$ cat config.mk
export PLATFORM = asap7
export DESIGN_NAME = pattern_det
export DESIGN_NICKNAME = d
export VERILOG_FILES = /design/src/rtl/pattern_det.sv
export SDC_FILE = /design/constraint.sdc
export NUM_CORES = 1
export LEC_CHECK = 0
export BUFFER_PORTS_ARGS = -buffer_cell BUFx4_ASAP7_75t_R
export CAP_MARGIN = 30
export CORE_MARGIN = 0.75
export CORE_UTILIZATION = 50
export CORNER = BC
export DETAILED_ROUTE_END_ITERATION = 12
export GPL_TIMING_DRIVEN = 0
export PLACE_DENSITY = 0.77
export REMOVE_ABC_BUFFERS = 1
export SLEW_MARGIN = 10
export SYNTH_ARGS = -nofsm -noshare
export SYNTH_HDL_FRONTEND = slang
export SYNTH_SLANG_ARGS = --single-unit
$ cat constraint.sdc
# times in ps, capacitances in fF
create_clock -name clk -period 224 [get_ports clk]
set_input_delay 11.2 -clock clk [delete_from_list [all_inputs] [get_ports clk]]
set_output_delay 11.2 -clock clk [all_outputs]
set_load 5 [all_outputs]
$ cat src/rtl/pattern_det.sv
// rtl/pattern_det.sv - runtime-programmable masked serial bit-pattern detector
// Optional saturating match counter enabled by defining PATTERN_DET_COUNT_EN.
module pattern_det #(
  parameter int MAX_LEN = 8,
  parameter int CNT_W   = 16
) (
  input  logic                         clk,
  input  logic                         rst,
  input  logic                         din_valid,
  input  logic                         din,
  input  logic                         cfg_load,
  input  logic [MAX_LEN-1:0]           cfg_pattern,
  input  logic [MAX_LEN-1:0]           cfg_mask,
  input  logic [$clog2(MAX_LEN+1)-1:0] cfg_len,
  input  logic                         cfg_overlap,
  output logic                         detected,
  output logic                         armed,
  input  logic                         count_clr,
  output logic [CNT_W-1:0]             match_count
);

  localparam int LEN_W = $clog2(MAX_LEN+1);
  localparam logic [LEN_W-1:0] FILL_MAX = LEN_W'(MAX_LEN);
  localparam logic [LEN_W:0]   ONE_W    = (LEN_W+1)'(1);

  typedef enum logic [1:0] {EMPTY = 2'd0, FILLING = 2'd1, ARMED = 2'd2} state_t;

  state_t             state_q, state_d;
  logic [MAX_LEN-1:0] hist_q, hist_d;
  logic [MAX_LEN-1:0] pat_q, pat_d;
  logic [MAX_LEN-1:0] mask_q, mask_d;
  logic [LEN_W-1:0]   len_q, len_d;
  logic [LEN_W-1:0]   fill_q, fill_d;
  logic               ovl_q, ovl_d;
  logic               det_q, det_d;

  logic [MAX_LEN-1:0] lenmask;
  logic [MAX_LEN-1:0] hist_next;
  logic [LEN_W:0]     fill_p1;
  logic [LEN_W:0]     len_m1;
  logic               match;

  // Next-state logic: config latch, history shift, match evaluation and FSM transitions.
  always_comb begin
    state_d   = state_q;
    hist_d    = hist_q;
    pat_d     = pat_q;
    mask_d    = mask_q;
    len_d     = len_q;
    fill_d    = fill_q;
    ovl_d     = ovl_q;
    det_d     = 1'b0;
    match     = 1'b0;
    lenmask   = '0;
    for (int i = 0; i < MAX_LEN; i++) begin
      lenmask[i] = (i < int'(len_q));
    end
    hist_next = {hist_q[MAX_LEN-2:0], din};
    fill_p1   = {1'b0, fill_q} + ONE_W;
    len_m1    = {1'b0, len_q} - ONE_W;

    if (cfg_load) begin
      // A bit arriving with the load belongs to the old configuration and is dropped.
      pat_d   = cfg_pattern;
      mask_d  = cfg_mask;
      len_d   = (cfg_len > FILL_MAX) ? FILL_MAX : cfg_len;
      ovl_d   = cfg_overlap;
      hist_d  = '0;
      fill_d  = '0;
      state_d = EMPTY;
    end else if (din_valid) begin
      hist_d = hist_next;
      fill_d = (fill_q == FILL_MAX) ? fill_q : fill_p1[LEN_W-1:0];
      match  = (len_q != '0) && (fill_p1 >= {1'b0, len_q}) &&
               (((hist_next ^ pat_q) & mask_q & lenmask) == '0);
      det_d  = match;
      if (match && !ovl_q) begin
        // Non-overlapping: the next match must be built entirely from fresh bits.
        fill_d  = '0;
        state_d = EMPTY;
      end else begin
        case (state_q)
          EMPTY:   state_d = (len_q <= LEN_W'(2)) ? ARMED : FILLING;
          FILLING: state_d = (fill_p1 == len_m1) ? ARMED : FILLING;
          ARMED:   state_d = ARMED;
          default: state_d = EMPTY;
        endcase
      end
    end
  end

  // FSM state register.
  always_ff @(posedge clk) begin
    if (rst) state_q <= EMPTY;
    else     state_q <= state_d;
  end

  // Datapath and configuration registers.
  always_ff @(posedge clk) begin
    if (rst) begin
      hist_q <= '0;
      pat_q  <= '0;
      mask_q <= '0;
      len_q  <= '0;
      fill_q <= '0;
      ovl_q  <= 1'b0;
      det_q  <= 1'b0;
    end else begin
      hist_q <= hist_d;
      pat_q  <= pat_d;
      mask_q <= mask_d;
      len_q  <= len_d;
      fill_q <= fill_d;
      ovl_q  <= ovl_d;
      det_q  <= det_d;
    end
  end

  assign detected = det_q;
  assign armed    = (state_q == ARMED);

`ifdef PATTERN_DET_COUNT_EN
  logic [CNT_W-1:0] cnt_q;

  // Saturating match counter; clear has priority over a coincident match.
  always_ff @(posedge clk) begin
    if (rst)                          cnt_q <= '0;
    else if (count_clr)               cnt_q <= '0;
    else if (match && (cnt_q != '1))  cnt_q <= cnt_q + CNT_W'(1);
  end

  assign match_count = cnt_q;
`else
  logic unused_count_clr;
  assign unused_count_clr = count_clr;
  assign match_count      = '0;
`endif

endmodule

==> results of run 1 <==
-- path summary, 6_finish.rpt --
kind              startpoint         end
setup / recovery   fill_q[2]  state_q[1]
hold / removal    cfg_len[2]    len_q[2]
setup reg to reg   fill_q[2]  state_q[1]
hold reg to reg        ovl_q   fill_q[3]
-- power groups by stage --
stage	combinational [uW]	clock (uW)	sequential [uW]
after floorplan	86.4	0	271
after global placement	111	0	273
after detailed placement	112	0	273
after CTS	126	111	262
after global routing	136	117	263
final	131	109	262
-- routing by layer --
metal / GRT usage [%] / vias to the layer above / wire (um)
M3: 16.02 / 109 / 243
M7: 0 / - / 0
M6: 0 / 0 / 0
M4: 2.416 / 33 / 31
M5: 2.853 / 0 / 26
M2: 16.36 / 1125 / 191
M1: - / 851 / -
-- worst min-delay path: cells and delay by family --
kind,cells,cell delay (ps)
AOI/OAI and AO/OA,1,13
buffers and inverters,1,15
and+or+nand+nor,1,13
-- area by class of cell --
type	count	area [um2]	area share, %
Sequential cell	35	10.31	29.20
Timing Repair Buffer	65	5.978	16.94
Inverter	20	0.9040	2.561
Tap cell	54	1.575	4.461
Multi-Input combinational cell	141	15.40	43.62
Clock buffer	6	0.4374	1.239
Tie cell	16	0.6998	1.983
-- cells in the mapped netlist, drive strengths merged, types with 2 or more instances --
| library cell | n | area share (%) |
|---|---|---|
| AND2 | 9 | 2.7 |
| AND3 | 10 | 3.0 |
| AND4 | 4 | 1.5 |
| AO21 | 6 | 1.8 |
| AO22 | 4 | 1.8 |
| AO32 | 3 | 1.2 |
| AOI21 | 2 | 0.81 |
| AOI211 | 2 | 1.2 |
| BUF | 30 | 8.4 |
| DFFHQN | 35 | 35 |
| INV | 20 | 3.1 |
| NAND2 | 29 | 8.8 |
| NOR2 | 10 | 3.0 |
| OA21 | 8 | 2.8 |
| OA211 | 26 | 10 |
| OAI21 | 2 | 0.81 |
| OR3 | 5 | 1.6 |
| OR5 | 2 | 0.81 |
| XNOR2 | 8 | 4.5 |
| XOR2 | 4 | 2.2 |
-- layout by cell type (no fill, tap or decap), drive strengths merged --
master and n:
BUF 71, DFFHQN 35, NAND2 29, OA211 26, INV 20, TIELO 16
NOR2 10, AND3 10, AND2 9, OA21 8, XNOR2 8, AO21 6
OR3 5, AO22 4, XOR2 4, AND4 4, AO32 3, OAI21 2
AOI211 2, OR5 2, AOI21 2, NOR3 1, OA22 1, AO221 1
NAND3 1, AOI22 1, OR4 1, FA 1
-- through the flow --
| step | utilization [%] | power (uW) | area (um2) | TNS [ps] | setup slack (ps) |
|---|---|---|---|---|---|
| final | 64.05 | 501.6 | 35.30 | 0 | 0.6938 |
| after global routing | 64.05 | 515.4 | 35.30 | -9.997 | -7.316 |
| after CTS | 62.94 | 499.5 | 34.69 | 0 | 0.3667 |
| after global placement | 57.20 | 384.1 | 31.52 | -124.2 | -40.85 |
| after detailed placement | 57.67 | 385.4 | 31.78 | -125.9 | -40.73 |
| after floorplan | - | 357.5 | 27.19 | -51.76 | -23.75 |
-- flip-flops by register name, indices dropped and copies added, names as in the netlist --
signal / cells
hist_q: 7
detected: 1
fill_q: 4
len_q: 4
ovl_q: 1
mask_q: 8
pat_q: 8
state_q: 2
-- kinds of logic after synthesis --
kind of cell | count (synthesis) | share of synthesized area [%]
AND/OR/NAND/NOR | 72 | 23.26
AO/OA/AOI/OAI | 56 | 22.51
buffers and inverters | 50 | 11.43
flip-flops | 35 | 35.25
XOR/XNOR | 12 | 6.697
adder cells (fa/ha/maj) | 1 | 0.7049
other | 1 | 0.1511
-- timing repair --
action / in CTS / in global routing
hold endpoints to repair: 21 / 0
setup buffers: 7 / 7
resized for setup: 8 / 0
endpoints found under the setup margin: 5 / 3
pin swaps: 2 / 5
hold buffers: 23 / 0
==> flow_metrics.tcl, run 1 <==
set metrics [dict create \
    hold_viol_final 0 \
    p_comb_share_pct 26.0 \
    cp.depth 8 \
    dpl.hpwl_um 336.5 \
    ant_nets 0 \
    synth_area_um2 28.96 \
    grt_max_degree 23 \
    syn_inst 227 \
    endpoint_kind "flop" \
    skew_ps 2.278 \
    ir_drop_uv 3209 \
    core.rowCount 27 \
    fp.dieW_um 9.109 \
    crit_type "reg2reg" \
    crit_chain "NOR3x2 -> FAx1 -> AND3x1 -> AO32x1 -> AO21x1 -> AO32x1 -> AO22x1 -> AND2x2" \
    ios 45 \
    p_int_uw 357.0 \
    wl_per_cell_um 1.463 \
    p_sw_uw 144.6 \
    swShare_pct 28.83 \
    worstSetupStartpointType "flop" \
    avgSynthCellArea_um2 0.1276 \
    avgViaCountPerCell 6.285 \
    powerDensity_mw_per_mm2 14210 \
    ff2ff_setup_slack_ps 0.7 \
    clockBufferDepth 2 \
    clk_pin_slew_ps 22 \
    cpMaxStageDelayCell "DFFHQNx2" \
    worst_hold_path_type "in2reg" \
    holdWs_ps 3.718 \
    gr-total-overflow 0 \
    reg2reg_depth 8 \
    antenna_cells 0 \
    setup_viol 0 \
    grt_first_pass_wirelength_um 803 \
    port_buffers 27 \
    gp_congestion 0.5179 \
    grt_usage_pct 7.775 \
    worst_path_most_repeated_cell "AO32x1" \
    die_area_um2 82.97 \
    worst_pin_slew_ps 115.5 \
    cts.sinks 35 \
    numCtsBuffers 5 \
    ctsHtreeMaxLevel 2 \
    first_global_vias 1984 \
    drive_above_1_share_pct 49.12 \
    min_path_cells 3 \
    critPathTopFamily "compound AO/OA/AOI/OAI gates" \
    post-route-drc-count 0 \
    yosysSeqAreaShare_pct 35.25 \
    nets 312 \
    status "completed" \
    ys_seq_elements 35 \
    wl_um 493 \
    p_leak_uw 0.02281 \
    post-place-cells 294 \
    vias 2118 \
    rsz0062_at_grt "yes" \
    synth_ff_type "DFFHQNx1" \
    drt_pre_antenna_iters 4 \
    async_flop_share_pct 0 \
    fmax_ghz 4.478 \
    dr.first_iter.drc_count 22 \
    crit_arrival_ps 261 \
    clockPowerShare_pct 21.8 \
    crit_required_ps 261 \
    fin_cells 337 \
    synth_cell_types 35 \
    cts_tree "built" \
    min_period_ps 223.3 \
    syn2layout_area_growth_pct 21.90 \
    cts_root_buffer "BUFx2" \
    min_period_over_period_pct 99.69 \
    fp.dieH_um 9.109 \
    crit_fanout 2 \
    slew_viol_final 0 \
    fillCellCount 287 \
    clock_latency_ps 37 \
    start_util_pct 52.54 \
    cp_slowest_stage_delay_ps 49 \
    drv_cap 0 \
    yosysWarnings 1 \
    slew_headroom_pct 63.92 \
    core_um2 55.11 \
    p_seq_share_pct 52.2 \
    crit_buf_inv 0 \
]
Power figures use the tool's default switching activity.
==> inputs of run 2 (changes only) <==
--- a/config.mk
+++ b/config.mk
@@ -7,2 +7,3 @@
 export LEC_CHECK = 0
+export ABC_CLOCK_PERIOD_IN_PS = 224
 export BUFFER_PORTS_ARGS = -buffer_cell BUFx4_ASAP7_75t_R
@@ -14,2 +15,3 @@
 export GPL_TIMING_DRIVEN = 0
+export HOLD_SLACK_MARGIN = 2.0
 export PLACE_DENSITY = 0.77
==> constraint.sdc (replaced) <==
# times in ps, capacitances in fF
create_clock -name clk -period 224 [get_ports clk]
set_input_delay 0 -clock clk [delete_from_list [all_inputs] [get_ports clk]]
set_output_delay 0 -clock clk [all_outputs]
set_load 5 [all_outputs]
==> flow_metrics.tcl, run 2 (synthesis results as in run 1) <==
set metrics [dict create \
    status "completed" \
    crit_arrival_ps 260 \
    worst_pin_slew_ps 116.3 \
    hold_viol_final 0 \
    drive_above_1_share_pct 53.40 \
    crit_required_ps 262 \
    core.rowCount 27 \
    holdWs_ps 2.801 \
    post-route-drc-count 0 \
    crit_fanout 2 \
    drt_pre_antenna_iters 3 \
    fp.dieW_um 9.109 \
    grt_max_degree 23 \
    nets 338 \
    clk_pin_slew_ps 22 \
    dr.first_iter.drc_count 18 \
    setup_ws_ps 1.728 \
    setup_viol 0 \
    skew_ps 2.683 \
    slew_headroom_pct 63.67 \
    cts.sinks 35 \
    antenna_cells 0 \
    p_leak_uw 0.02394 \
    die_area_um2 82.97 \
    powerDensity_mw_per_mm2 13770 \
    numCtsBuffers 5 \
    cts_tree "built" \
    ios 45 \
    ant_nets 0 \
    fmax_ghz 4.499 \
    port_buffers 27 \
    worstSetupStartpointType "flop" \
    clock_latency_ps 37 \
    final.setup.tns_ps 0 \
    slew_viol_final 0 \
    endpoint_kind "flop" \
    first_global_vias 2126 \
    crit_type "reg2reg" \
    clockBufferDepth 2 \
    syn2layout_area_growth_pct 28.45 \
    fillCellCount 280 \
    wl_per_cell_um 1.433 \
    cts_root_buffer "BUFx2" \
    avgViaCountPerCell 6.234 \
    gp_congestion 0.5179 \
    rsz0062_at_grt "yes" \
    grt_first_pass_wirelength_um 858 \
    dpl.hpwl_um 336.5 \
    ctsHtreeMaxLevel 2 \
    min_period_ps 222.3 \
    final_common_cell "BUFx2" \
    drv_cap 0 \
    top_regs "mask_q: 8 flops, pat_q: 8 flops, hist_q: 7 flops" \
    layout_common_cells "55 x BUFx2, 29 x NAND2x1, 28 x DFFHQNx1, 27 x BUFx4, 26 x OA211x2" \
    start_util_pct 52.54 \
    gr-total-overflow 0 \
    fp.dieH_um 9.109 \
    ir_drop_uv 3227 \
    place_ws_ps -40.73 \
    wl_um 520 \
    worst_hold_path_type "in2reg" \
    min_period_over_period_pct 99.23 \
    vias 2263 \
    grt_usage_pct 8.250 \
    core_um2 55.11 \
]
==> run 2: metal layers <==
metal / wire, um / track usage (%)
M7: 0 / 0
M6: 0 / 0
M5: 23 / 2.906
M4: 41 / 2.468
M3: 256 / 16.89
M2: 198 / 17.68
==> run 2: final timing paths <==
check | from | cells past startpoint | to | slack (ps)
worst max register to register | fill_q[2] | 8 | state_q[1] | 2
worst min-delay path | din_valid | 4 | fill_q[3] | 3
worst max-delay path | fill_q[2] | 8 | state_q[1] | 2
worst min register to register | ovl_q | 2 | fill_q[3] | 51
==> run 2: area by class of cell <==
cell class                      instances  area (um2)  area share [%]
Multi-Input combinational cell        141       15.40           41.40
Sequential cell                        35       10.31           27.71
Timing Repair Buffer                   91       7.873           21.17
Tap cell                               54       1.575           4.234
Inverter                               20      0.9040           2.430
Tie cell                               16      0.6998           1.882
Clock buffer                            6      0.4374           1.176
==> run 2: timing repair <==
action / in CTS / in global routing
endpoints found under the hold margin: 29 / 2
resized for setup: 8 / 0
setup endpoints to repair: 5 / 3
setup buffers: 7 / 7
pin swaps: 2 / 5
hold buffers: 47 / 2
==> run 2: power breakdown <==
part | internal [uW] | switching, uW | leakage, uW
registers | 248 | 13.4 | 0.00597
clock network | 36.0 | 73.4 | 0.000261
logic | 80.1 | 60.9 | 0.0177
total | 365 | 148 | 0.0239
==> run 2: critical path: stages (launching register included) <==
cell	delay, ps
DFFHQNx2	49
NOR3x2	17
FAx1	43
AND3x1	17
AO32x1	21
AO21x1	20
AO32x1	22
AO22x1	18
AND2x2	14
==> run 2: stage by stage <==
stage,area (um2),instances,total power (uW),utilization (%)
final,37.19,363,512.3,67.49
after global routing,37.19,363,526.7,67.49
after CTS,36.44,354,508.5,66.11
after detailed placement,31.78,294,385.4,57.67
after global placement,31.52,293,384.1,57.20
after floorplan,27.19,212,357.5,-
==> inputs of run 3 (changes only) <==
CORE_UTILIZATION = 30   (was 50)
PLACE_DENSITY = 0.52   (was 0.77)
==> flow_metrics.tcl, run 3 (synthesis results as in run 1) <==
set metrics [dict create \
    status "completed" \
    top_regs "mask_q: 8 flops, pat_q: 8 flops, hist_q: 7 flops" \
    cts_root_buffer "BUFx2" \
    final_common_cell "BUFx2" \
    avgViaCountPerCell 5.615 \
    ios 45 \
    powerDensity_mw_per_mm2 13460 \
    endpoint_kind "flop" \
    cpMaxStageDelayCell "DFFHQNx2" \
    min_from "din_valid" \
    drt_pre_antenna_iters 4 \
    p_comb_share_pct 27.6 \
    finish.utilization_pct 40.07 \
    ant_nets 0 \
    setup_ws_ps 1.931 \
    syn2layout_area_growth_pct 31.47 \
    place_ws_ps -42.62 \
    vias 2156 \
    p_sw_uw 147.3 \
    fp.dieW_um 11.32 \
    drv_cap 0 \
    dr.first_iter.drc_count 46 \
    drive_above_1_share_pct 53.85 \
    worst_path_most_repeated_cell "AO32x1" \
    grt_usage_pct 5.367 \
    cts.sinks 35 \
    start_util_pct 30.48 \
    core_um2 95.00 \
    p_seq_share_pct 51.0 \
    grt_max_degree 21 \
    port_buffers 27 \
    r2r-start "fill_q[2]" \
    worstSetupStartpointType "flop" \
    clockPowerShare_pct 21.4 \
    slew_viol_final 0 \
    critPathLaunch "fill_q[2]" \
    ir_drop_uv 3144 \
    cp_slowest_stage_delay_ps 49 \
    nets 341 \
    setup_viol 0 \
    min_period_over_period_pct 99.14 \
    swShare_pct 28.76 \
    rsz0062_at_grt "yes" \
    cts_tree "built" \
    dpl.hpwl_um 370.7 \
    grt_first_pass_wirelength_um 878 \
    wl_per_cell_um 1.411 \
    p_int_uw 364.9 \
    crit_chain "NOR3x2 -> FAx1 -> AND3x1 -> AO32x1 -> AO21x1 -> AO32x1 -> AO22x1 -> AND2x2" \
    first_global_vias 2098 \
    gr-total-overflow 0 \
    skew_ps 2.753 \
    crit_required_ps 254 \
    p_leak_uw 0.02431 \
    crit_type "reg2reg" \
    ctsHtreeMaxLevel 2 \
    worst_hold_path_type "in2reg" \
    fp.dieH_um 11.32 \
    clock_latency_ps 37 \
    hold_viol_final 0 \
    antenna_cells 0 \
    final.setup.tns_ps 0 \
    fmax_ghz 4.503 \
    min_period_ps 222.1 \
    numCtsBuffers 5 \
    slew_headroom_pct 74.60 \
    gp_congestion 0.5494 \
    layout_common_cells "57 x BUFx2, 29 x NAND2x1, 28 x DFFHQNx1, 27 x BUFx4, 26 x OA211x2" \
    core.rowCount 36 \
    crit_fanout 2 \
    worst_pin_slew_ps 81.27 \
    die_area_um2 128.2 \
    clockBufferDepth 2 \
    clk_pin_slew_ps 23 \
    crit_arrival_ps 252 \
    post-route-drc-count 0 \
    wl_um 542 \
]
run 3: cell count changes in the layout (fill, tap and decap cells not counted), sizes merged:
cell  change
BUF       +3
run 3: layout make-up:
type                            instances  area (um2)
Timing Repair Buffer                   94       8.223
Tie cell                               16      0.6998
Inverter                               20      0.9040
Multi-Input combinational cell        141       15.40
Tap cell                               72       2.100
Fill cell                             504       56.93
Sequential cell                        35       10.31
Clock buffer                            6      0.4374
run 3: path summary, 6_finish.rpt:
path	slack (ps)	cells past startpoint	endpoint
hold / removal	6	4	fill_q[3]
setup reg to reg	2	8	state_q[1]
hold reg to reg	53	2	fill_q[3]
setup / recovery	2	8	state_q[1]
run 3: routing by layer:
| layer | track usage (%) | routed length [um] | up-vias |
|---|---|---|---|
| M3 | 11.50 | 276 | 76 |
| M5 | 1.634 | 21 | 0 |
| M4 | 1.671 | 28 | 30 |
| M2 | 11.16 | 215 | 1141 |
| M1 | - | - | 909 |
| M7 | 0 | 0 | - |
| M6 | 0 | 0 | 0 |
run 3: power groups by stage:
stage          logic (uW)  clock network (uW)  registers (uW)
5_1_grt               147                 121             263
2_1_floorplan        86.4                   0             271
3_3_place_gp          112                   0             273
4_1_cts               136                 113             263
3_5_place_dp          114                   0             273
6_report              141                 110             261
run 3: stage by stage:
| step | power (uW) | instances | cell area (um2) | hold WS [ps] |
|---|---|---|---|---|
| global route | 530.6 | 384 | 38.07 | 3.439 |
| CTS | 511.9 | 374 | 37.18 | 2.553 |
| floorplan | 357.5 | 212 | 27.19 | -4.192 |
| finish | 512.2 | 384 | 38.07 | 5.824 |
| global placement | 385.5 | 311 | 32.05 | 16.01 |
| detailed placement | 387.5 | 313 | 32.51 | 15.95 |
run 3: critical path, delay by kind of cell, from the launching register on:
family	cells	cell delay (ps)
AO/OA/AOI/OAI	4	69
adder cells (fa/ha/maj)	1	41
flip-flops	1	49
AND/OR/NAND/NOR	3	54
run 3: repair_timing:
| item | 4_1_cts | 5_1_grt |
|---|---|---|
| gates resized for setup | 8 | 0 |
| endpoints found under the setup margin | 5 | 3 |
| pin swaps | 3 | 1 |
| hold endpoints to repair | 29 | 2 |
| setup buffers | 7 | 8 |
| hold buffers | 48 | 2 |
